This run uses the ASAP7 PDK with modified .lib files. The gates' delay, capacitance and power values were changed, so the results differ from those of the original ASAP7. The other PDK files (.lef, .gds, wire RC) are unchanged.

[src/rtl/mem_access_pkg.sv]
// Shared constants, FSM states and request legality check for the load/store unit.
package mem_access_pkg;

    localparam logic [2:0] F3_B  = 3'b000;
    localparam logic [2:0] F3_H  = 3'b001;
    localparam logic [2:0] F3_W  = 3'b010;
    localparam logic [2:0] F3_BU = 3'b100;
    localparam logic [2:0] F3_HU = 3'b101;

    typedef enum logic [1:0] {
        ST_IDLE,
        ST_RD,
        ST_WR,
        ST_RESP
    } state_t;

    // High when the request is an illegal funct3 for its direction or misaligned.
    function automatic logic access_error(input logic is_store, input logic [2:0] funct3,
                                          input logic [1:0] offset);
        logic legal;
        logic aligned;
        legal   = 1'b1;
        aligned = 1'b1;
        case (funct3)
            F3_B:    ;
            F3_H:    aligned = ~offset[0];
            F3_W:    aligned = (offset == 2'b00);
            F3_BU:   legal = ~is_store;
            F3_HU: begin
                legal   = ~is_store;
                aligned = ~offset[0];
            end
            default: legal = 1'b0;
        endcase
        return !(legal && aligned);
    endfunction

endpackage

[src/rtl/mem_access_unit_lane.sv]
// Byte-lane logic: load extract/extend and sub-word store merge into a 32-bit word.
module lsu_byte_lane
    import mem_access_pkg::*;
(
    input  logic [31:0] word,
    input  logic [31:0] new_data,
    input  logic [2:0]  funct3,
    input  logic [1:0]  offset,
    output logic [31:0] load_data,
    output logic [31:0] store_data
);

    logic [7:0]  byte_sel;
    logic [15:0] half_sel;

    always_comb begin
        byte_sel = word[{offset, 3'b000} +: 8];
        half_sel = offset[1] ? word[31:16] : word[15:0];

        case (funct3)
            F3_B:    load_data = {{24{byte_sel[7]}}, byte_sel};
            F3_H:    load_data = {{16{half_sel[15]}}, half_sel};
            F3_W:    load_data = word;
            F3_BU:   load_data = {24'h000000, byte_sel};
            F3_HU:   load_data = {16'h0000, half_sel};
            default: load_data = '0;
        endcase

        store_data = word;
        case (funct3)
            F3_B:    store_data[{offset, 3'b000} +: 8]   = new_data[7:0];
            F3_H:    store_data[{offset[1], 4'b0000} +: 16] = new_data[15:0];
            F3_W:    store_data = new_data;
            default: ;
        endcase
    end

endmodule

[src/rtl/mem_access_unit.sv]
// Load/store initiator: one request per handshake, sub-word stores done as read-modify-write.
module mem_access_unit
    import mem_access_pkg::*;
(
    input  logic        clk,
    input  logic        reset,
    input  logic        req_valid,
    output logic        req_ready,
    input  logic        req_write,
    input  logic [2:0]  req_funct3,
    input  logic [31:0] req_addr,
    input  logic [31:0] req_wdata,
    output logic        resp_valid,
    output logic        resp_error,
    output logic [31:0] resp_rdata,
    output logic [31:0] mem_address,
    output logic [31:0] mem_write_data,
    output logic        mem_write,
    input  logic [31:0] mem_read_data
);

    state_t      state, state_next;
    logic        write_q;
    logic        err_q;
    logic [2:0]  funct3_q;
    logic [31:0] addr_q, wdata_q, data_q, rdata_q;
    logic        req_err;
    logic [31:0] lane_word, load_data, store_data;

    assign req_err = access_error(req_write, req_funct3, req_addr[1:0]);

    // One lane unit serves both paths: extract from live read data in RD, merge into data_q in WR.
    assign lane_word = (state == ST_RD) ? mem_read_data : data_q;

    lsu_byte_lane u_lane (
        .word       (lane_word),
        .new_data   (wdata_q),
        .funct3     (funct3_q),
        .offset     (addr_q[1:0]),
        .load_data  (load_data),
        .store_data (store_data)
    );

    always_ff @(posedge clk) begin
        if (reset) begin
            state    <= ST_IDLE;
            write_q  <= 1'b0;
            err_q    <= 1'b0;
            funct3_q <= '0;
            addr_q   <= '0;
            wdata_q  <= '0;
            data_q   <= '0;
            rdata_q  <= '0;
        end else begin
            state <= state_next;
            case (state)
                ST_IDLE: if (req_valid) begin
                    write_q  <= req_write;
                    funct3_q <= req_funct3;
                    addr_q   <= req_addr;
                    wdata_q  <= req_wdata;
                    err_q    <= req_err;
                    if (req_err) rdata_q <= '0;
                end
                ST_RD: begin
                    data_q <= mem_read_data;
                    if (!write_q) rdata_q <= load_data;
                end
                ST_WR:   rdata_q <= '0;
                default: ;
            endcase
        end
    end

    always_comb begin
        state_next = state;
        case (state)
            ST_IDLE: if (req_valid) begin
                if (req_err)                              state_next = ST_RESP;
                else if (req_write && req_funct3 == F3_W) state_next = ST_WR;
                else                                      state_next = ST_RD;
            end
            ST_RD:   state_next = write_q ? ST_WR : ST_RESP;
            ST_WR:   state_next = ST_RESP;
            ST_RESP: state_next = ST_IDLE;
            default: state_next = ST_IDLE;
        endcase
    end

    assign req_ready      = (state == ST_IDLE);
    assign resp_valid     = (state == ST_RESP);
    assign resp_error     = (state == ST_RESP) && err_q;
    assign resp_rdata     = rdata_q;
    assign mem_address    = {addr_q[31:2], 2'b00};
    assign mem_write      = (state == ST_WR) && !reset;
    assign mem_write_data = mem_write ? store_data : '0;

endmodule

[config.mk]
export PLATFORM = asap7
export DESIGN_NAME = mem_access_unit
export DESIGN_NICKNAME = d
export VERILOG_FILES = /design/src/rtl/mem_access_pkg.sv /design/src/rtl/mem_access_unit_lane.sv /design/src/rtl/mem_access_unit.sv
export SDC_FILE = /design/constraint.sdc
export NUM_CORES = 1
export LEC_CHECK = 0
export BC_NLDM_LIB_FILES = /design/modified/asap7sc7p5t_AO_RVT_FF_nldm_211120.lib /design/modified/asap7sc7p5t_INVBUF_RVT_FF_nldm_220122.lib /design/modified/asap7sc7p5t_OA_RVT_FF_nldm_211120.lib /design/modified/asap7sc7p5t_SIMPLE_RVT_FF_nldm_211120.lib /design/modified/asap7sc7p5t_SEQ_RVT_FF_nldm_220123.lib
export BUFFER_PORTS_ARGS = -buffer_cell BUFx2_ASAP7_75t_R
export CAP_MARGIN = 20
export CORE_UTILIZATION = 35
export CORNER = BC
export CTS_CLUSTER_SIZE = 24
export DETAILED_ROUTE_END_ITERATION = 12
export GPL_ROUTABILITY_DRIVEN = 0
export PLACE_DENSITY = 0.59
export SLEW_MARGIN = 5
export SYNTH_ARGS = -nofsm -noshare
export SYNTH_HDL_FRONTEND = slang
export SYNTH_HIERARCHICAL = 1
export SYNTH_MINIMUM_KEEP_SIZE = 0
export SYNTH_SLANG_ARGS = --single-unit
[constraint.sdc]
# times in ps, capacitances in fF
create_clock -name clk -period 455 [get_ports clk]
set_clock_uncertainty 15 [all_clocks]
set_input_delay 136.5 -clock clk [delete_from_list [all_inputs] [get_ports clk]]
set_output_delay 136.5 -clock clk [all_outputs]
set_load 2 [all_outputs]
[asap7_excerpts/config.mk]
# Excerpt of asap7/config.mk
# The design's config.mk overrides what is set with ?=.
export DONT_USE_CELLS          = *x1p*_ASAP7* *xp*_ASAP7*
export DONT_USE_CELLS          += SDF* ICG*
export MIN_ROUTING_LAYER       ?= M2
export MIN_CLK_ROUTING_LAYER   ?= M4
export MAX_ROUTING_LAYER       ?= M7
[asap7_excerpts/tech.lef]
# Excerpt of asap7/lef/asap7_tech_1x_201209.lef
LAYER M2
  TYPE ROUTING ;
  DIRECTION HORIZONTAL ;
  WIDTH 0.018 ;
  PITCH 0.045 0.036 ;
END M2
LAYER M3
  TYPE ROUTING ;
  DIRECTION VERTICAL ;
  PITCH 0.036 ;
  WIDTH 0.018 ;
END M3
LAYER M4
  TYPE ROUTING ;
  DIRECTION HORIZONTAL ;
  PITCH 0.048 ;
  WIDTH 0.024 ;
END M4
LAYER M5
  TYPE ROUTING ;
  DIRECTION VERTICAL ;
  PITCH 0.048 ;
  WIDTH 0.024 ;
END M5
LAYER M6
  TYPE ROUTING ;
  DIRECTION HORIZONTAL ;
  PITCH 0.064 ;
  WIDTH 0.032 ;
END M6
LAYER M7
  TYPE ROUTING ;
  DIRECTION VERTICAL ;
  PITCH 0.064 ;
  WIDTH 0.032 ;
  TYPE ROUTING ;
  DIRECTION VERTICAL ;
END M7
# Excerpt of asap7/lef/asap7sc7p5t_28_R_1x_220121a.lef
SITE asap7sc7p5t
  CLASS CORE ;
  SIZE 0.054 BY 0.270 ;
END asap7sc7p5t
[asap7_excerpts/setRC.tcl]
# Excerpt of asap7/setRC.tcl
# Resistance in kohm and capacitance in fF, per um of wire. Final timing uses extracted values instead.
set_layer_rc -layer M2 -resistance 4.62311E-02 -capacitance 1.84542E-01
set_layer_rc -layer M3 -resistance 3.63251E-02 -capacitance 1.53955E-01
set_layer_rc -layer M4 -resistance 2.03083E-02 -capacitance 1.89434E-01
set_layer_rc -layer M5 -resistance 1.93005E-02 -capacitance 1.71593E-01
set_layer_rc -layer M6 -resistance 1.18619E-02 -capacitance 1.76146E-01
set_layer_rc -layer M7 -resistance 1.25311E-02 -capacitance 1.47030E-01
set_wire_rc -signal -resistance 3.23151E-02 -capacitance 1.73323E-01
set_wire_rc -clock -resistance 5.13971E-02 -capacitance 1.44549E-01
[asap7_excerpts/modified/cells.lib]
/* modified .lib: these are not the original PDK's values */
/* An excerpt, not the whole library; the values are the modified ones that the flow read. It holds,
   for a selection of cell families, the type with the most total area after synthesis of run 1. It
   also covers part of the worst setup path after layout of run 1. Delay tables are given for some
   arcs of that path, cut to the rows and columns near its slews and loads. Where several tables fit
   an arc's edges, the slowest sets its delay; tables that set no delay on this path are left out.
   The other tables are samples, cut to their first index points. All files have the units and
   conditions of the first. Other cells, attributes and tables are omitted. */
/* /design/modified/asap7sc7p5t_AO_RVT_FF_nldm_211120.lib (modified) */
library (asap7sc7p5t_AO_RVT_FF_nldm_211120) {
  delay_model : table_lookup;
  capacitive_load_unit (1,ff);
  leakage_power_unit : "1pW";
  time_unit : "1ps";
  voltage_unit : "1V";
  nom_voltage : 0.77;
  lu_table_template (delay_template_7x7_x1) {
    variable_1 : input_net_transition;
    variable_2 : total_output_net_capacitance;
  }
  power_lut_template (power_template_7x7_x1) {
    variable_1 : input_transition_time;
    variable_2 : total_output_net_capacitance;
  }
  cell (AO21x1_ASAP7_75t_R) {
    area : 0.08748;
    leakage_power () {
      value : 51.6695;
    }
    pin (Y) {
      direction : output;
      function : "(A1 * A2) + (B)";
      timing () {
        related_pin : "B";
        timing_sense : positive_unate;
        timing_type : combinational;
        when : "(!A1 * A2)";
        cell_fall (delay_template_7x7_x1) {
          index_1 ("5, 10, 20");
          index_2 ("1.44, 2.88, 5.76");
          values ( \
            "19.4009, 23.6863, 31.5037", \
            "20.6625, 24.9353, 32.7647", \
            "23.0471, 27.3457, 35.1788" \
          );
        }
      }
      internal_power () {
        related_pin : "B";
        when : "(!A1 * !A2)";
        rise_power (power_template_7x7_x1) {
          index_1 ("5, 10");
          index_2 ("0.72, 1.44");
          values ( \
            "0.0896854, 0.0939046", \
            "0.085379, 0.0888509" \
          );
        }
      }
    }
    pin (A1) {
      direction : input;
      capacitance : 0.446406;
    }
    pin (A2) {
      direction : input;
      capacitance : 0.456605;
    }
    pin (B) {
      direction : input;
      capacitance : 0.456813;
    }
  }
}
/* /design/modified/asap7sc7p5t_INVBUF_RVT_FF_nldm_220122.lib (modified) */
library (asap7sc7p5t_INVBUF_RVT_FF_nldm_211120) {
  lu_table_template (delay_template_7x7_x1) {
    variable_1 : input_net_transition;
    variable_2 : total_output_net_capacitance;
  }
  power_lut_template (power_template_7x7_x1) {
    variable_1 : input_transition_time;
    variable_2 : total_output_net_capacitance;
  }
  cell (BUFx2_ASAP7_75t_R) {
    area : 0.0729;
    leakage_power () {
      value : 35.6612;
    }
    pin (Y) {
      direction : output;
      function : "A";
      timing () {
        related_pin : "A";
        timing_sense : positive_unate;
        timing_type : combinational;
        cell_fall (delay_template_7x7_x1) {
          index_1 ("10, 20");
          index_2 ("1.44, 2.88");
          values ( \
            "15.3337, 17.59", \
            "18.5218, 20.787" \
          );
        }
      }
      internal_power () {
        related_pin : "A";
        rise_power (power_template_7x7_x1) {
          index_1 ("5, 10");
          index_2 ("1.44, 2.88, 5.76");
          values ( \
            "0.171233, 0.179048, 0.187342", \
            "0.166108, 0.172912, 0.180808" \
          );
        }
      }
    }
    pin (A) {
      direction : input;
      capacitance : 0.444322;
    }
  }
  cell (BUFx4f_ASAP7_75t_R) {
    area : 0.11664;
    pin (Y) {
      direction : output;
      function : "A";
      timing () {
        related_pin : "A";
        timing_sense : positive_unate;
        timing_type : combinational;
        cell_fall (delay_template_7x7_x1) {
          index_1 ("10, 20");
          index_2 ("5.76, 11.52, 23.04");
          values ( \
            "17.0318, 20.8747, 27.9883", \
            "20.1087, 23.9669, 31.0389" \
          );
        }
      }
    }
    pin (A) {
      direction : input;
      capacitance : 0.839261;
    }
  }
  cell (INVx1_ASAP7_75t_R) {
    area : 0.04374;
    leakage_power () {
      value : 25.1145;
    }
    pin (Y) {
      direction : output;
      function : "!A";
    }
    pin (A) {
      direction : input;
      capacitance : 0.60167;
    }
  }
  cell (INVx2_ASAP7_75t_R) {
    area : 0.05832;
    pin (Y) {
      direction : output;
      function : "!A";
      timing () {
        related_pin : "A";
        timing_sense : negative_unate;
        timing_type : combinational;
        cell_rise (delay_template_7x7_x1) {
          index_1 ("10, 20, 40");
          index_2 ("5.76, 11.52, 23.04");
          values ( \
            "13.6867, 22.1599, 38.9858", \
            "17.5812, 26.0505, 42.7853", \
            "23.4877, 33.6812, 50.7322" \
          );
        }
      }
    }
    pin (A) {
      direction : input;
      capacitance : 1.162;
    }
  }
}
/* /design/modified/asap7sc7p5t_OA_RVT_FF_nldm_211120.lib (modified) */
library (asap7sc7p5t_OA_RVT_FF_nldm_211120) {
  lu_table_template (delay_template_7x7_x1) {
    variable_1 : input_net_transition;
    variable_2 : total_output_net_capacitance;
  }
  cell (OA211x2_ASAP7_75t_R) {
    area : 0.11664;
    leakage_power () {
      value : 65.922;
    }
    pin (Y) {
      direction : output;
      function : "(A1 * B * C) + (A2 * B * C)";
      timing () {
        related_pin : "A1";
        timing_sense : positive_unate;
        timing_type : combinational;
        cell_rise (delay_template_7x7_x1) {
          index_1 ("5, 10, 20");
          index_2 ("1.44, 2.88");
          values ( \
            "26.3282, 30.2512", \
            "28.259, 32.0518", \
            "31.9765, 35.8613" \
          );
        }
      }
    }
    pin (A1) {
      direction : input;
      capacitance : 0.367993;
    }
    pin (A2) {
      direction : input;
      capacitance : 0.387885;
    }
    pin (B) {
      direction : input;
      capacitance : 0.297172;
    }
    pin (C) {
      direction : input;
      capacitance : 0.304137;
    }
  }
}
/* /design/modified/asap7sc7p5t_SIMPLE_RVT_FF_nldm_211120.lib (modified) */
library (asap7sc7p5t_SIMPLE_RVT_FF_nldm_250407) {
  lu_table_template (delay_template_7x7) {
    variable_1 : input_net_transition;
    variable_2 : total_output_net_capacitance;
  }
  cell (AND2x2_ASAP7_75t_R) {
    area : 0.08748;
    cell_leakage_power : 48.4364;
    leakage_power () {
      value : 48.4364;
    }
    pin (Y) {
      direction : output;
      function : "(A * B)";
      timing () {
        related_pin : "A";
        timing_sense : positive_unate;
        timing_type : combinational;
        cell_fall (delay_template_7x7) {
          index_1 ("10, 20");
          index_2 ("1.44, 2.88, 5.76");
          values ( \
            "26.2188, 29.8063, 35.9116", \
            "31.507, 35.0962, 41.208" \
          );
        }
      }
    }
    pin (A) {
      direction : input;
      capacitance : 0.435456;
    }
    pin (B) {
      direction : input;
      capacitance : 0.444298;
    }
  }
  cell (AND3x1_ASAP7_75t_R) {
    area : 0.08748;
    pin (Y) {
      direction : output;
      function : "(A * B * C)";
      timing () {
        related_pin : "B";
        timing_sense : positive_unate;
        timing_type : combinational;
        cell_fall (delay_template_7x7) {
          index_1 ("20, 40, 80");
          index_2 ("1.44, 2.88");
          values ( \
            "27.2524, 32.9043", \
            "33.1895, 38.9226", \
            "41.3125, 47.2222" \
          );
        }
      }
    }
    pin (A) {
      direction : input;
      capacitance : 0.503058;
    }
    pin (B) {
      direction : input;
      capacitance : 0.471584;
    }
    pin (C) {
      direction : input;
      capacitance : 0.496971;
    }
  }
  cell (NAND2x1_ASAP7_75t_R) {
    area : 0.08748;
    cell_leakage_power : 48.195;
    leakage_power () {
      value : 48.195;
    }
    pin (Y) {
      direction : output;
      function : "(!A) + (!B)";
      timing () {
        related_pin : "A";
        timing_sense : negative_unate;
        timing_type : combinational;
        cell_rise (delay_template_7x7) {
          index_1 ("5, 10, 20");
          index_2 ("0.72, 1.44, 2.88");
          values ( \
            "9.22838, 11.6111, 16.2427", \
            "11.1788, 13.5758, 18.2389", \
            "14.6302, 17.4822, 22.3292" \
          );
        }
      }
    }
    pin (A) {
      direction : input;
      capacitance : 0.820025;
    }
    pin (B) {
      direction : input;
      capacitance : 0.821218;
    }
  }
  cell (NOR2x1_ASAP7_75t_R) {
    area : 0.08748;
    cell_leakage_power : 20.1841;
    leakage_power () {
      value : 20.1841;
    }
    pin (Y) {
      direction : output;
      function : "(!A * !B)";
      timing () {
        related_pin : "A";
        timing_sense : negative_unate;
        timing_type : combinational;
        cell_rise (delay_template_7x7) {
          index_1 ("5, 10, 20");
          index_2 ("0.72, 1.44");
          values ( \
            "8.78647, 11.2328", \
            "10.3647, 12.8891", \
            "12.398, 15.4077" \
          );
        }
      }
    }
    pin (A) {
      direction : input;
      capacitance : 0.849763;
    }
    pin (B) {
      direction : input;
      capacitance : 0.861268;
    }
  }
  cell (OR2x2_ASAP7_75t_R) {
    area : 0.08748;
    cell_leakage_power : 72.6233;
    leakage_power () {
      value : 72.6233;
    }
    pin (Y) {
      direction : output;
      function : "(A) + (B)";
      timing () {
        related_pin : "A";
        timing_sense : positive_unate;
        timing_type : combinational;
        cell_rise (delay_template_7x7) {
          index_1 ("5, 10");
          index_2 ("1.44, 2.88");
          values ( \
            "13.4267, 15.6407", \
            "14.8937, 17.102" \
          );
        }
      }
    }
    pin (A) {
      direction : input;
      capacitance : 0.522448;
    }
    pin (B) {
      direction : input;
      capacitance : 0.520558;
    }
  }
  cell (TIELOx1_ASAP7_75t_R) {
    area : 0.04374;
    cell_leakage_power : 1.20633;
    leakage_power () {
      value : 1.20633;
    }
    pin (L) {
      direction : output;
      function : "0";
    }
  }
}
/* /design/modified/asap7sc7p5t_SEQ_RVT_FF_nldm_220123.lib (modified) */
library (asap7sc7p5t_SEQ_RVT_FF_nldm_220123) {
  lu_table_template (delay_template_7x7) {
    variable_1 : input_net_transition;
    variable_2 : total_output_net_capacitance;
  }
  power_lut_template (passive_power_template_7x1) {
    variable_1 : input_transition_time;
  }
  cell (DFFHQNx1_ASAP7_75t_R) {
    area : 0.2916;
    leakage_power () {
      value : 72.335;
    }
    pin (QN) {
      direction : output;
      function : "IQN";
      timing () {
        related_pin : "CLK";
        timing_sense : non_unate;
        timing_type : rising_edge;
        cell_fall (delay_template_7x7) {
          index_1 ("5, 10");
          index_2 ("0.72, 1.44, 2.88");
          values ( \
            "31.2544, 34.7153, 40.3185", \
            "32.7336, 36.1976, 41.8021" \
          );
        }
      }
    }
    pin (CLK) {
      direction : input;
      capacitance : 0.381067;
      internal_power () {
        when : "(!D * !QN)";
        fall_power (passive_power_template_7x1) {
          index_1 ("5, 10");
          values ( \
            "0.59125, 0.586477" \
          );
        }
      }
    }
    pin (D) {
      direction : input;
      capacitance : 0.453585;
    }
    ff (IQN,IQNN) {
      clocked_on : "CLK";
      next_state : "!D";
    }
  }
}
(results with the modified .lib)
After elaboration in Yosys (flattened, before gate mapping)
Cells that the tools add are included.
Widths: inputs -> output; s select.
{"block": "totals", "rom_bits": 0, "ram_bits": 0, "memories": 0, "latchBits": 0, "ff_bits": 135, "wordCells": 65}
{"block": "classes", "eq_ne": 14, "add_sub_neg": 2, "shift": 5, "reduce_logical": 16, "n_mux": 18, "order_cmp": 0, "div": 0, "bitwise_logic": 2, "multipliers": 0}
{"cell": "$pmux 32 s3", "count": 2}
{"cell": "$mux 32", "count": 5}
{"cell": "$pmux 32 s5", "count": 1}
{"cell": "$bwmux 32", "count": 2}
{"cell": "$shift 16x7->32 const A", "count": 1}
{"cell": "$shift 8x7->32 const A", "count": 1}
{"cell": "$shiftx 16x7->32", "count": 1}
{"cell": "$shiftx 32x6->8", "count": 1}
{"cell": "$shiftx 8x7->32", "count": 1}
{"cell": "$mux 16", "count": 1}
{"cell": "$neg 5->7", "count": 2}
{"cell": "$eq 3x3->1 const B", "count": 4}
{"cell": "$pmux 2 s4", "count": 1}
{"cell": "$eq 3x1->1 const B", "count": 2}
{"cell": "$eq 3x2->1 const B", "count": 2}
{"cell": "$logic_not 3->1", "count": 2}
{"cell": "$mux 2", "count": 3}
{"cell": "$ne 2x2->1 const B", "count": 3}
{"cell": "$eq 2x2->1 const B", "count": 2}
{"cell": "$logic_and 1x1->1", "count": 4}
{"cell": "$logic_not 2->1", "count": 2}
{"cell": "$pmux 1 s2", "count": 2}
{"cell": "$reduce_and 4->1", "count": 1}
{"cell": "$reduce_or 2->1", "count": 2}
{"cell": "7 further kinds", "count": 9}

Logic depth before layout (Yosys ltp)
Gate-level depths: netlist of run 1.
{"block": "logic_depth", "depth_word": 7, "mapped_depth": 12, "mapped_depth_nobuf": 10}

Modules after synthesis
Netlist of run 1, hierarchy kept.
{"mod": "mem_access_unit", "cells_per_inst": 850, "n_inst": 1, "seq_area_each_um2": 39.366, "area_per_inst_um2": 99.392}
{"mod": "lsu_byte_lane", "cells_per_inst": 154, "n_inst": 1, "seq_area_each_um2": 0.000, "area_per_inst_um2": 17.598}

Worst setup path before layout of run 1
OpenSTA, ideal clock, no wires.
{"block": "synth_timing", "path_kind": "in2out", "start": "in reset", "end": "out mem_write_data[10]", "arrival_ps": 250.7, "setup_slack_ps": 52.8, "path_buffers": 2, "stages": 5, "cell_sequence": "BUFx4f -> INVx4 -> AND3x1 -> BUFx2 -> AND2x2"}
{"block": "synth_via", "elab_chain_len": 3}
{"item": "start: declaration", "line": "mem_access_unit.sv:6", "source": "input logic reset,"}
{"item": "$logic_not 1->1", "line": "mem_access_unit.sv:95", "source": "assign mem_write = (state == ST_WR) && !reset;"}
{"item": "$logic_and 1x1->1", "line": "mem_access_unit.sv:95"}
{"item": "$mux 32", "line": "mem_access_unit.sv:96", "source": "assign mem_write_data = mem_write ? store_data : '0;"}
{"item": "end: declaration", "line": "mem_access_unit.sv:17", "source": "output logic [31:0] mem_write_data,"}
Every way passes these cells.

Worst setup path after layout of run 1
{"block": "layout_timing", "start": "reg funct3_q[0]", "end": "out mem_write_data[24]"}
{"block": "layout_via", "elab_chain_len": 3, "elab_cells_between_ends": 5}
{"item": "start: declaration", "line": "mem_access_unit.sv:25", "source": "logic [2:0] funct3_q;"}
{"item": "start signal: assignment", "line": "mem_access_unit.sv:59", "source": "funct3_q <= req_funct3;"}
{"item": "$eq 3x2->1 (tied with other cells)", "line": "mem_access_unit_lane.sv:30", "source": "case (funct3)"}
{"item": "$pmux 32 s3 (*)", "line": "mem_access_unit_lane.sv:30"}
{"item": "named net store_data[24]", "line": "mem_access_unit.sv:28", "source": "logic [31:0] lane_word, load_data, store_data;"}
{"item": "$mux 32 (*)", "line": "mem_access_unit.sv:96"}
The timed path passes the listed nets; every way through them passes the cells marked *.

Cells and area after synthesis of run 1, for the excerpt's cell types
{"lib_cell": "DFFHQNx1", "count": 135, "total_area_um2": 39.366}
{"lib_cell": "BUFx2", "count": 177, "total_area_um2": 12.903}
{"lib_cell": "AO21x1", "count": 105, "total_area_um2": 9.185}
{"lib_cell": "OA211x2", "count": 76, "total_area_um2": 8.865}
{"lib_cell": "NOR2x1", "count": 67, "total_area_um2": 5.861}
{"lib_cell": "INVx1", "count": 103, "total_area_um2": 4.505}
{"lib_cell": "AND2x2", "count": 41, "total_area_um2": 3.587}
{"lib_cell": "AND3x1", "count": 40, "total_area_um2": 3.499}
{"lib_cell": "OR2x2", "count": 32, "total_area_um2": 2.799}
{"lib_cell": "BUFx4f", "count": 5, "total_area_um2": 0.583}
{"lib_cell": "NAND2x1", "count": 4, "total_area_um2": 0.350}
{"lib_cell": "INVx2", "count": 4, "total_area_um2": 0.233}
{"lib_cell": "TIELOx1", "count": 1, "total_area_um2": 0.044}
{"lib_cell": "other types (23)", "count": 214, "total_area_um2": 25.209}
{"lib_cell": "total", "count": 1004, "total_area_um2": 116.990}

Worst setup path after layout of run 1, arc by arc
Loads are pin plus wire capacitance. Wire resistance can move a delay away from a plain table lookup.
{"block": "layout_path_start", "path_kind": "reg2out", "launch_clk_at_ps": 56.9}
{"lib_cell": "DFFHQNx1", "pins": "CLK to QN", "edges": "rise to fall", "wire_delay_in_ps": 0.0, "input_transition_ps": 9.9, "output_load_fF": 1.19, "arc_delay_ps": 34.9, "out_arrival_ps": 91.8}
{"lib_cell": "INVx2", "pins": "A to Y", "edges": "fall to rise", "wire_delay_in_ps": 0.1, "input_transition_ps": 15.2, "output_load_fF": 8.23, "arc_delay_ps": 18.7, "out_arrival_ps": 110.7}
{"lib_cell": "INVx1", "pins": "A to Y", "edges": "rise to fall", "wire_delay_in_ps": 1.4, "input_transition_ps": 31.8, "output_load_fF": 2.98, "arc_delay_ps": 19.0, "out_arrival_ps": 131.0}
{"lib_cell": "AND3x1", "pins": "B to Y", "edges": "fall to fall", "wire_delay_in_ps": 0.2, "input_transition_ps": 24.4, "output_load_fF": 1.45, "arc_delay_ps": 28.5, "out_arrival_ps": 159.8}
{"lib_cell": "BUFx4f", "pins": "A to Y", "edges": "fall to fall", "wire_delay_in_ps": 0.1, "input_transition_ps": 16.4, "output_load_fF": 19.36, "arc_delay_ps": 26.0, "out_arrival_ps": 185.8}
{"lib_cell": "AO222x2", "pins": "A2 to Y", "edges": "fall to fall", "wire_delay_in_ps": 1.1, "input_transition_ps": 31.2, "output_load_fF": 0.53, "arc_delay_ps": 38.5, "out_arrival_ps": 225.4}
{"lib_cell": "AO21x1", "pins": "B to Y", "edges": "fall to fall", "wire_delay_in_ps": 0.0, "input_transition_ps": 10.1, "output_load_fF": 1.84, "arc_delay_ps": 21.7, "out_arrival_ps": 247.2}
{"lib_cell": "AND2x2", "pins": "A to Y", "edges": "fall to fall", "wire_delay_in_ps": 0.5, "input_transition_ps": 15.6, "output_load_fF": 0.59, "arc_delay_ps": 27.0, "out_arrival_ps": 274.7}
{"lib_cell": "BUFx2", "pins": "A to Y", "edges": "fall to fall", "wire_delay_in_ps": 0.0, "input_transition_ps": 11.1, "output_load_fF": 2.23, "arc_delay_ps": 16.8, "out_arrival_ps": 291.5}
{"block": "layout_path_end", "arrival_ps": 291.7, "t_required_ps": 303.5, "setup_slack_ps": 11.8}

(results with the modified .lib)
==> results of run 1 <==
==> logic make-up after synthesis <==
family / share of synthesized area, %
other: 0.03739
AO/OA/AOI/OAI: 29.44
flip-flops: 33.65
buffers and inverters: 18.66
AND/OR/NAND/NOR: 18.22
==> metrics by stage <==
stage | power, µW | instance area, µm² | cells | setup slack (ps)
4_1_cts | 1165 | 125.5 | 1166 | 0.1426
2_1_floorplan | 740.8 | 117.0 | 1005 | 52.77
5_1_grt | 1199 | 125.9 | 1169 | 1.563
3_3_place_gp | 763.6 | 119.8 | 1135 | 25.15
3_5_place_dp | 764.4 | 119.8 | 1135 | 25.28
6_report | 1163 | 125.9 | 1169 | 11.79
==> layer usage <==
metal  up-vias  GRT usage, %  wire length (µm)
M6           0             0                 0
M4         129         3.561               332
M2        4668         19.71              1190
M5           0         2.725               132
M1        3357             -                 -
M7           -             0                 0
M3         572         17.12              1439
==> flip-flops by register name, indices dropped and copies added, names as in the netlist <==
register / count
addr_q: 32
data_q: 32
err_q: 1
funct3_q: 3
resp_rdata: 32
state: 2
wdata_q: 32
write_q: 1
==> layout make-up <==
| class | instances | area, µm² |
|---|---|---|
| fill | 1721 | 204.3 |
| multi-input combinational | 544 | 55.93 |
| sequential | 135 | 39.38 |
| timing repair buffer | 214 | 15.98 |
| clock buffer | 24 | 5.176 |
| inverter | 109 | 4.913 |
| tap | 134 | 3.907 |
| clock inverter | 7 | 0.5249 |
| tie | 2 | 0.08748 |
==> synthesized netlist by cell type (all sizes together), types with 4 or more instances <==
master    n
DFFHQN  135
NOR2     67
OAI21     4
AND4     34
OR2      32
AND2     44
NAND2     6
INV     109
AO221    10
OA211    76
AO21    145
OA21     40
AND3     43
BUF     216
AO222    29
==> worst max path at each step <==
stage / to / cells after the start / slack (ps) / from
finish: mem_write_data[24] / 8 / 12 / funct3_q[0]
global route: mem_write_data[27] / 8 / 2 / funct3_q[0]
CTS: mem_write_data[14] / 7 / 0.1 / state[0]
detailed placement: mem_write_data[31] / 6 / 25 / reset
global placement: mem_write_data[31] / 6 / 25 / reset
floorplan: mem_write_data[10] / 5 / 53 / reset
==> timing repair <==
action / CTS / global route
setup endpoints to repair: 27 / 21
pin swaps: 1 / 1
gates resized for setup: 3 / 2
setup buffers: 0 / 2
gates cloned: 0 / 1
==> worst min-delay path, stage by stage (launching register included) <==
cell	delay, ps
DFFHQNx1	36
NAND2x1	8
AND3x1	18
==> power groups by stage <==
stage / clock [µW] / combinational [µW] / sequential, µW
final: 404 / 333 / 426
after global routing: 422 / 349 / 428
after CTS: 409 / 329 / 427
after detailed placement: 0 / 327 / 437
after global placement: 0 / 326 / 437
after floorplan: 0 / 305 / 436
==> impl_summary.log, run 1 <==
INFO  metric status = finished, final reports clean
INFO  metric syn_to_final_growth = 7.614%
INFO  metric worst_skew_pair.late_latency = approximately 60 ps
INFO  metric max_freq = roughly 2300 MHz
INFO  metric maxSlewHeadroom = between 40% and 50%
INFO  metric switching_power = roughly 360 µW
INFO  metric layout_worst_path_cycle_share = around 97%
INFO  metric wl_per_cell = 2.647 µm
INFO  metric warning_count_from_the_yosys_run = 33
INFO  metric grt_start_max_net_pins = roughly 100
INFO  metric critPathBufInv = 4
INFO  metric hold_path_class = reg2reg
INFO  metric finalSetupViolations = 0
INFO  metric final_antenna_net_count = 0
INFO  metric data_arrival_time_of_the_critical_path = 292 ps
INFO  metric cts-buffers-inserted = 17
INFO  metric clkPwrFrac = 34.7%
INFO  metric ys_seq_elements = approximately 140
INFO  metric hold_path_end = err_q
INFO  metric finalWorstPathRequiredPeriod = ~440 ps
INFO  metric number_of_cell_instances_on_the_worst_register_to_register_path = 10
INFO  metric switching_share = 31.03%
INFO  metric internal_power = 802.0 µW
INFO  metric row_count = 67
INFO  metric critical_path_class = reg2out
INFO  metric hold_start = err_q
INFO  metric detailed_placer_s_ending_hpwl = 2229 µm
INFO  metric setup.worst_path.start_class = register
INFO  metric hold_viol = 0
INFO  metric cts_num_sinks = about 140
INFO  metric rsz0062_at_grt = no
INFO  metric worst_r2r_setup_slack = 115 ps
INFO  metric combPwrFrac = 28.6%
INFO  metric max_stage_delay = between 30 and 40 ps
INFO  metric max_slew.worst_pin.slew = roughly 170 ps
INFO  metric synth_seq_area_share = between 30% and 40%
INFO  metric leakagePower = 0.04349 µW
INFO  metric critPathTopFamily = buffers and inverters
INFO  metric detail_route.vias_per_cell = roughly 7.5
INFO  metric wirelength = 3094 µm
INFO  metric layout.cells.most_common_list = BUFx2 (200), DFFHQNx1 (134), AO21x1 (105)
INFO  metric worstHoldPathCells = 2
INFO  metric slew_viol_final = 0
INFO  metric h-tree-depth = 4
INFO  metric share_of_post_route_cells_with_drive_strength_above_1 = between 50% and 60%
INFO  metric final.setup.tns = 0 ps
INFO  metric grt_first_pass_wirelength = 4451 µm
INFO  metric cts.root.buffer_cell = BUFx4
INFO  metric synth_area_per_cell = approximately 0.12 µm²
INFO  metric die_area = 411.4 µm²
INFO  metric crit_path_max_fanout = 32
INFO  metric worstReg2RegStart = state[0]
INFO  metric maxCapViolations = 0
INFO  metric synthCells = between 1000 and 1500
INFO  metric synth.area.top_cells = DFFHQNx1 (34%), BUFx2 (11%), AO21x1 (7.9%)
INFO  metric most_common_cell_after_layout_fill_and_taps_aside = BUFx2
INFO  metric critical_path_required = around 300 ps
INFO  metric cts_tree = built
INFO  metric gr-usage-all-layers = between 8 and 9%
INFO  metric holdWs = roughly 36 ps
INFO  metric irDropWorstVdd = ~2.2 mV
INFO  metric rr_endpoint = resp_rdata[29]
INFO  metric yosysTopAreaCell = DFFHQNx1
INFO  metric gr-total-overflow = 0
INFO  metric crit_chain = INVx2 -> INVx1 -> AND3x1 -> BUFx4f -> AO222x2 -> AO21x1 -> AND2x2 -> BUFx2
INFO  metric floorplan.io_pins = around 200
INFO  metric netlist.area_leader.share = between 30% and 40%
INFO  metric power_per_cell_area = approximately 9200 mW/mm²
INFO  metric antennaDiodeCount = 0
INFO  metric clk_pin_slew_worst_paths = around 10 ps
INFO  metric floorplan.die.height = ~20 µm
INFO  metric cts_max_path_buffers = 2
INFO  metric fp.dieW = between 20 and 25 µm
INFO  metric first_global_vias = between 7000 and 8000
INFO  metric timing.critical_path.slowest_stage_cell = AO222x2
INFO  metric cts_hold_buffers = 0
INFO  metric final_core_utilization = between 30% and 40%
INFO  metric distinct_cells_synth = 36
INFO  metric dr_total_vias = 8726
INFO  metric worst_setup_path_end_kind = output pin
INFO  metric floorplan.initialDensity = ~35%
INFO  metric sequential_power_share = 36.7%
INFO  metric postSynth.asyncResetShare = 0%
INFO  metric port-buffer-count = 200
INFO  metric drt_iter0_markers = 219
INFO  metric synth_ff_type = DFFHQNx1
INFO  metric detail_route.drc_violations = 0
INFO  metric final_nets = 1126
INFO  metric number_of_detailed_route_iterations_in_the_first_pass = 4
INFO  metric synthesis.area = around 120 µm²
INFO  metric core-area = between 300 and 400 µm²
Power figures use the tool's default switching activity.
==> inputs of run 2 (changes only) <==
--- a/config.mk
+++ b/config.mk
@@ -8,12 +8,13 @@
 export BC_NLDM_LIB_FILES = /design/modified/asap7sc7p5t_AO_RVT_FF_nldm_211120.lib /design/modified/asap7sc7p5t_INVBUF_RVT_FF_nldm_220122.lib /design/modified/asap7sc7p5t_OA_RVT_FF_nldm_211120.lib /design/modified/asap7sc7p5t_SIMPLE_RVT_FF_nldm_211120.lib /design/modified/asap7sc7p5t_SEQ_RVT_FF_nldm_220123.lib
 export BUFFER_PORTS_ARGS = -buffer_cell BUFx2_ASAP7_75t_R
 export CAP_MARGIN = 20
+export CORE_ASPECT_RATIO = 0.7
 export CORE_UTILIZATION = 35
 export CORNER = BC
 export CTS_CLUSTER_SIZE = 24
 export DETAILED_ROUTE_END_ITERATION = 12
 export GPL_ROUTABILITY_DRIVEN = 0
-export PLACE_DENSITY = 0.59
+export PLACE_DENSITY_LB_ADDON = 0.1
 export SLEW_MARGIN = 5
 export SYNTH_ARGS = -nofsm -noshare
 export SYNTH_HDL_FRONTEND = slang
(results with the modified .lib)
==> run 2 against run 1 <==
Utilization increased by 0.51 points. Register-to-register slack worse by 24 ps. Die area up 0.28%. Non-clock buffer count grew 3. Critical path depth is the same. Setup slack got worse by 2.2 ps. First-iteration DRC count rose by 16%. Via count increased by 1.7%. Cell area up 1.3%. Critical endpoint is now mem_write_data[20]. Largest cell class unchanged.
==> impl_summary.log, run 2 (synthesis results as in run 1) <==
INFO  metric critPathBufInv = 3 (-1)
INFO  metric maxCapViolations = 0 (unchanged)
INFO  metric maxSlewHeadroom = 53.43% (+8.0 points)
INFO  metric layout.cells.most_common_list = BUFx2 (201), DFFHQNx1 (134), AO21x1 (105)
INFO  metric cp_num_cells = 8 (unchanged)
INFO  metric number_of_detailed_route_iterations_in_the_first_pass = 6 (+2)
INFO  metric detailed_placer_s_ending_hpwl = 2368 µm (+6.3%)
INFO  metric clk_pin_slew_worst_paths = 9 ps (-2 ps)
INFO  metric cts.root.buffer_cell = BUFx8
INFO  metric placed_cells = 1116 (-1.7%)
INFO  metric worst_setup_path_end_kind = output pin
INFO  metric floorplan.initialDensity = 35.47% (about the same)
INFO  metric critical_path_class = reg2out
INFO  metric rr_endpoint = resp_rdata[13]
INFO  metric finalSetupViolations = 0 (unchanged)
INFO  metric hold_path_class = reg2reg
INFO  metric worstReg2RegStart = state[0]
INFO  metric dr_total_vias = 8876 (+1.7%)
INFO  metric critPathTopFamily = simple AND/OR/NAND/NOR gates
INFO  metric fp.dieW = 23.85 µm (+18%)
INFO  metric leakagePower = 0.04443 µW (+2.2%)
INFO  metric max_stage_delay = 46 ps (+7 ps)
INFO  metric critical_path_required = 304 ps (about the same)
INFO  metric startpoint = state[0]
INFO  metric finalWorstPathRequiredPeriod = 445.5 ps (+2.245 ps)
INFO  metric cts_max_path_buffers = 2 (unchanged)
INFO  metric timing.critical_path.slowest_stage_cell = DFFHQNx2
INFO  metric gr-usage-all-layers = 9.414% (+0.60 points)
INFO  metric h-tree-depth = 4 (unchanged)
INFO  metric hold_viol = 0 (unchanged)
INFO  metric holdWs = 36.74 ps (+0.9236 ps)
INFO  metric port-buffer-count = 200 (unchanged)
INFO  metric core-area = 329.9 µm² (about the same)
INFO  metric final_antenna_net_count = 0 (unchanged)
INFO  metric cts_tree = built
INFO  metric drt_iter0_markers = 254 (+16%)
INFO  metric layout_worst_path_cycle_share = 97.90% (+0.49 points)
INFO  metric setup.worst_path.start_class = register
INFO  metric status = finished, final reports clean
INFO  metric power_per_cell_area = 10100 mW/mm² (+9.4%)
INFO  metric antennaDiodeCount = 0 (unchanged)
INFO  metric crit_chain = INVx2 -> AND2x6 -> BUFx6f -> NOR2x1 -> OR2x2 -> AO222x2 -> AND2x2 -> BUFx2
INFO  metric cts_num_sinks = 135 (unchanged)
INFO  metric cts-buffers-inserted = 17 (unchanged)
INFO  metric die_area = 412.5 µm² (+0.28%)
INFO  metric most_common_cell_after_layout_fill_and_taps_aside = BUFx2
INFO  metric grt_start_max_net_pins = 104 (unchanged)
INFO  metric max_freq = 2245 MHz (-0.50%)
INFO  metric m4_wire_length = 331 µm (-0.30%)
INFO  metric rsz0062_at_grt = no
INFO  metric wirelength = 3304 µm (+6.8%)
INFO  metric crit_path_max_fanout = 14 (-56%)
INFO  metric worst_skew_pair.late_latency = 55 ps (-4 ps)
INFO  metric row_count = 56 (-16%)
INFO  metric fill_cells = 1721 (unchanged)
INFO  metric grt_first_pass_wirelength = 4715 µm (+5.9%)
INFO  metric gr-total-overflow = 0 (unchanged)
INFO  metric syn_to_final_growth = 8.961%
INFO  metric routed-wl-m3 = 1365 µm (-5.1%)
INFO  metric share_of_post_route_cells_with_drive_strength_above_1 = 50.77% (+0.24 points)
INFO  metric wirelength_m2 = 1459 µm (+23%)
INFO  metric detail_route.vias_per_cell = 7.718 (+3.4%)
INFO  metric slew_viol_final = 0 (unchanged)
INFO  metric irDropWorstVdd = 3.251 mV (+45%)
INFO  metric floorplan.die.height = 17.30 µm (-15%)
INFO  metric wl_per_cell = 2.873 µm (+8.6%)
INFO  metric hold_start = err_q
INFO  metric first_global_vias = 7832 (+0.14%)
INFO  metric floorplan.io_pins = 203 (unchanged)
INFO  metric worst_r2r_setup_slack = 92 ps (-24 ps)
INFO  metric worstHoldPathCells = 2 (unchanged)
INFO  metric final_nets = 1128 (+0.18%)
INFO  metric final.setup.tns = 0 ps (unchanged)
INFO  metric max_slew.worst_pin.slew = 149.0 ps (-25.72 ps)
INFO  metric detail_route.drc_violations = 0 (unchanged)
INFO  metric number_of_cell_instances_on_the_worst_register_to_register_path = 10 (unchanged)
INFO  metric timing.critical_path.to = mem_write_data[20]
INFO  metric final-instance-count-excl-fill = 1150 (-1.6%)
INFO  metric data_arrival_time_of_the_critical_path = 294 ps (+2 ps)
[run 2: cell types whose count changed in the layout (fill, tap and decap cells not counted), moves of 2 or more]
cell and delta:
BUFx16f +16, BUFx3 +2, BUFx6f +2, BUFx10 -16
[run 2: worst min path at each step]
stage / end / slack [ps]
2_1_floorplan: err_q / 34
3_3_place_gp: err_q / 36
3_5_place_dp: err_q / 36
4_1_cts: err_q / 37
5_1_grt: err_q / 39
6_report: err_q / 37
[run 2: area by class of cell]
cell class	count	area, µm²	share of cell area, %
Clock inverter	7	0.5103	0.4003
Sequential cell	135	39.38	30.89
Timing Repair Buffer	217	16.33	12.81
Inverter	109	4.913	3.855
Tie cell	2	0.08748	0.06863
Clock buffer	25	7.188	5.639
Multi-Input combinational cell	543	55.80	43.77
Tap cell	112	3.266	2.562
[run 2: routing by layer]
layer  GRT usage, %  vias to the layer above
M6                0                        0
M4            4.576                      168
M7                0                        -
M1                -                     3361
M5            2.907                        2
M3            15.60                      561
M2            23.61                     4784
[run 2: tightest hold or removal path: stages, from the launching register on]
cell and delay [ps]:
DFFHQNx1 36, NAND2x1 8, AND3x1 18
[run 2: power by group]
group / total, µW / switching, µW / leakage, µW / internal, µW
sequential: 428 / 12.8 / 0.0106 / 415
clock: 523 / 180 / 0.00321 / 343
combinational: 337 / 193 / 0.0307 / 144
total: 1290 / 386 / 0.0444 / 902
[run 2: repair_timing]
item | 4_1_cts | 5_1_grt
endpoints found under the setup margin | 9 | 17
hold buffers | 0 | 0
resized for setup | 2 | 6
setup buffers | 0 | 2
[run 2: per-stage QoR]
| stage | setup slack, ps | cell area (µm²) | total power [µW] | util, % |
|---|---|---|---|---|
| 3_5_place_dp | 34.57 | 119.4 | 770.3 | 36.21 |
| 3_3_place_gp | 34.63 | 119.4 | 771.2 | 36.21 |
| 5_1_grt | 1.428 | 127.5 | 1329 | 38.64 |
| 4_1_cts | 0.7796 | 127.2 | 1293 | 38.55 |
| 6_report | 9.542 | 127.5 | 1288 | 38.64 |
| 2_1_floorplan | 52.77 | 117.0 | 740.8 | - |
==> inputs of run 3 (changes only) <==
--- a/config.mk
+++ b/config.mk
@@ -11,6 +11,7 @@
 export CORE_ASPECT_RATIO = 0.7
 export CORE_UTILIZATION = 35
 export CORNER = BC
+export CTS_CLUSTER_DIAMETER = 25
 export CTS_CLUSTER_SIZE = 24
 export DETAILED_ROUTE_END_ITERATION = 12
 export GPL_ROUTABILITY_DRIVEN = 0
==> constraint.sdc (replaced) <==
# times in ps, capacitances in fF
create_clock -name clk -period 455 [get_ports clk]
set_clock_uncertainty 15 [all_clocks]
set_input_delay 0 -clock clk [delete_from_list [all_inputs] [get_ports clk]]
set_output_delay 0 -clock clk [all_outputs]
set_load 2 [all_outputs]
(results with the modified .lib)
==> run 3 against run 2 <==
Wire length grew 6.3%. Largest cell class unchanged. Register-to-register slack gained 7 ps. Non-clock buffer count grew 361. Via count grew 16%. Global-route usage grew 0.35 points. Critical endpoint is now mem_write_data[12].
==> impl_summary.log, run 3 (synthesis results as in run 1) <==
INFO  metric fp.dieW = 23.85 µm (unchanged)
INFO  metric leakagePower = 0.05070 µW (+14%)
INFO  metric grt_start_max_net_pins = 103 (-0.96%)
INFO  metric share_of_post_route_cells_with_drive_strength_above_1 = 63.23% (+12 points)
INFO  metric postCtsSetupBuffers = 0 (unchanged)
INFO  metric hold_viol = 0 (unchanged)
INFO  metric critical_path_class = reg2out
INFO  metric worst_setup_path_end_kind = output pin
INFO  metric final_nets = 1489 (+32%)
INFO  metric slew_viol_final = 0 (unchanged)
INFO  metric cts-buffers-inserted = 17 (unchanged)
INFO  metric final_core_utilization = 46.35% (+7.7 points)
INFO  metric cts_tree = built
INFO  metric most_common_cell_after_layout_fill_and_taps_aside = BUFx2
INFO  metric finalSetupViolations = 0 (unchanged)
INFO  metric port-buffer-count = 200 (unchanged)
INFO  metric layout_worst_path_cycle_share = 80.70% (-17 points)
INFO  metric final.setup.tns = 0 ps (unchanged)
INFO  metric critPathBufInv = 2 (-1)
INFO  metric detail_route.drc_violations = 0 (unchanged)
INFO  metric grt_first_pass_wirelength = 4986 µm (+5.7%)
INFO  metric crit_chain = INVx1 -> AND3x1 -> AO21x1 -> AO222x2 -> AND2x2 -> BUFx2
INFO  metric gr-total-overflow = 0 (unchanged)
INFO  metric detailed_placer_s_ending_hpwl = 2298 µm (-3.0%)
INFO  metric design_area = 152.9 µm² (+20%)
INFO  metric worst_skew_pair.late_latency = 55 ps (about the same)
INFO  metric floorplan.die.height = 17.30 µm (unchanged)
INFO  metric max_freq = 2723 MHz (+21%)
INFO  metric cts_num_sinks = 135 (unchanged)
INFO  metric floorplan.initialDensity = 35.47% (unchanged)
INFO  metric data_arrival_time_of_the_critical_path = 352 ps (+58 ps)
INFO  metric wl_per_cell = 2.326 µm (-19%)
INFO  metric finalWorstPathRequiredPeriod = 367.2 ps (-78.26 ps)
INFO  metric maxCapViolations = 0 (unchanged)
INFO  metric syn_to_final_growth = 30.69%
INFO  metric dpl_cell_area = 118.6 µm² (-0.73%)
INFO  metric detail_route.vias_per_cell = 6.831 (-11%)
INFO  metric maxSlewHeadroom = 31.28% (-22 points)
INFO  metric critPathTopFamily = simple AND/OR/NAND/NOR gates
INFO  metric hold_path_class = in2reg
INFO  metric drt_iter0_markers = 257 (+1.2%)
INFO  metric cts.root.buffer_cell = BUFx8
INFO  metric dr_total_vias = 10315 (+16%)
INFO  metric first_global_vias = 8902 (+14%)
INFO  metric die_area = 412.5 µm² (unchanged)
INFO  metric crit_path_max_fanout = 19 (+5)
INFO  metric floorplan.io_pins = 203 (unchanged)
INFO  metric m4_wire_length = 320 µm (-3.3%)
INFO  metric row_count = 56 (unchanged)
INFO  metric antennaDiodeCount = 0 (unchanged)
INFO  metric core-area = 329.9 µm² (unchanged)
INFO  metric status = finished, final reports clean
INFO  metric rsz0062_at_grt = no
INFO  metric max_slew.worst_pin.slew = 219.9 ps (+70.90 ps)
INFO  metric irDropWorstVdd = 3.393 mV (+4.4%)
INFO  metric number_of_detailed_route_iterations_in_the_first_pass = 4 (-2)
INFO  metric layout.cells.most_common_list = BUFx2 (573), DFFHQNx1 (135), AO21x1 (105)
INFO  metric holdWs = 6.164 ps (-30.58 ps)
INFO  metric critical_path_required = 440 ps (+137 ps)
INFO  metric cts_max_path_buffers = 2 (unchanged)
INFO  metric timing.critical_path.slowest_stage_cell = AND3x1
INFO  metric routed-wl-m3 = 1597 µm (+17%)
INFO  metric clk_pin_slew_worst_paths = 9 ps (about the same)
INFO  metric max_stage_delay = 86 ps (+40 ps)
INFO  metric gr-usage-all-layers = 9.762% (+0.35 points)
INFO  metric h-tree-depth = 4 (unchanged)
INFO  metric final_antenna_net_count = 0 (unchanged)
INFO  metric wirelength = 3512 µm (+6.3%)
INFO  metric setup.worst_path.start_class = register
INFO  metric wirelength_m2 = 1463 µm (+0.27%)
INFO  metric power_per_cell_area = 8670 mW/mm² (-14%)
## run 3: cell count changes in the layout (fill, tap and decap cells not counted), sizes merged
cell	before	now
BUF	242	603
INV	116	115
## run 3: power breakdown
part	switching (µW)	internal, µW	total [µW]
registers	13.5	415	429
logic	208	189	397
clock network	173	327	500
## run 3: path summary, 6_finish.rpt
path | start | end | slack, ps | depth (start not counted)
max | funct3_q[1] | mem_write_data[12] | 88 | 6
min | reset | resp_rdata[0] | 6 | 4
min reg2reg | err_q | err_q | 37 | 2
max reg2reg | state[0] | resp_rdata[22] | 98 | 10
## run 3: metal layers
metal	vias up	global-route usage (%)	part of all wire, %
M1	4082	-	-
M2	5518	23.66	42
M3	564	17.80	45
M4	151	4.018	9.1
M5	0	2.525	3.7
M6	0	0	0
M7	-	0	0
## run 3: through the flow
step,instances,setup slack [ps],power [µW]
finish,1510,87.80,1326
global route,1510,79.02,1369
CTS,1370,92.01,1308
detailed placement,1108,98.62,765.5
global placement,1108,99.56,767.1
floorplan,1005,125.4,740.8
## run 3: area by class of cell
type,instances,area (µm²)
inverter,109,4.899
tap,112,3.266
fill,1819,177.0
clock buffer,25,6.940
tie,2,0.08748
timing repair buffer,578,42.24
sequential,135,39.37
multi-input combinational,543,55.75
clock inverter,6,0.3499
## run 3: repair_timing
item	in CTS	in global routing
resized for setup	0	0
endpoints found under the hold margin	135	105
hold buffers	231	140
setup endpoints to repair	0	0
## run 3: tightest hold or removal path, stage by stage
cell	delay [ps]
BUFx2	10
BUFx2	40
NOR2x1	16
AO21x1	16
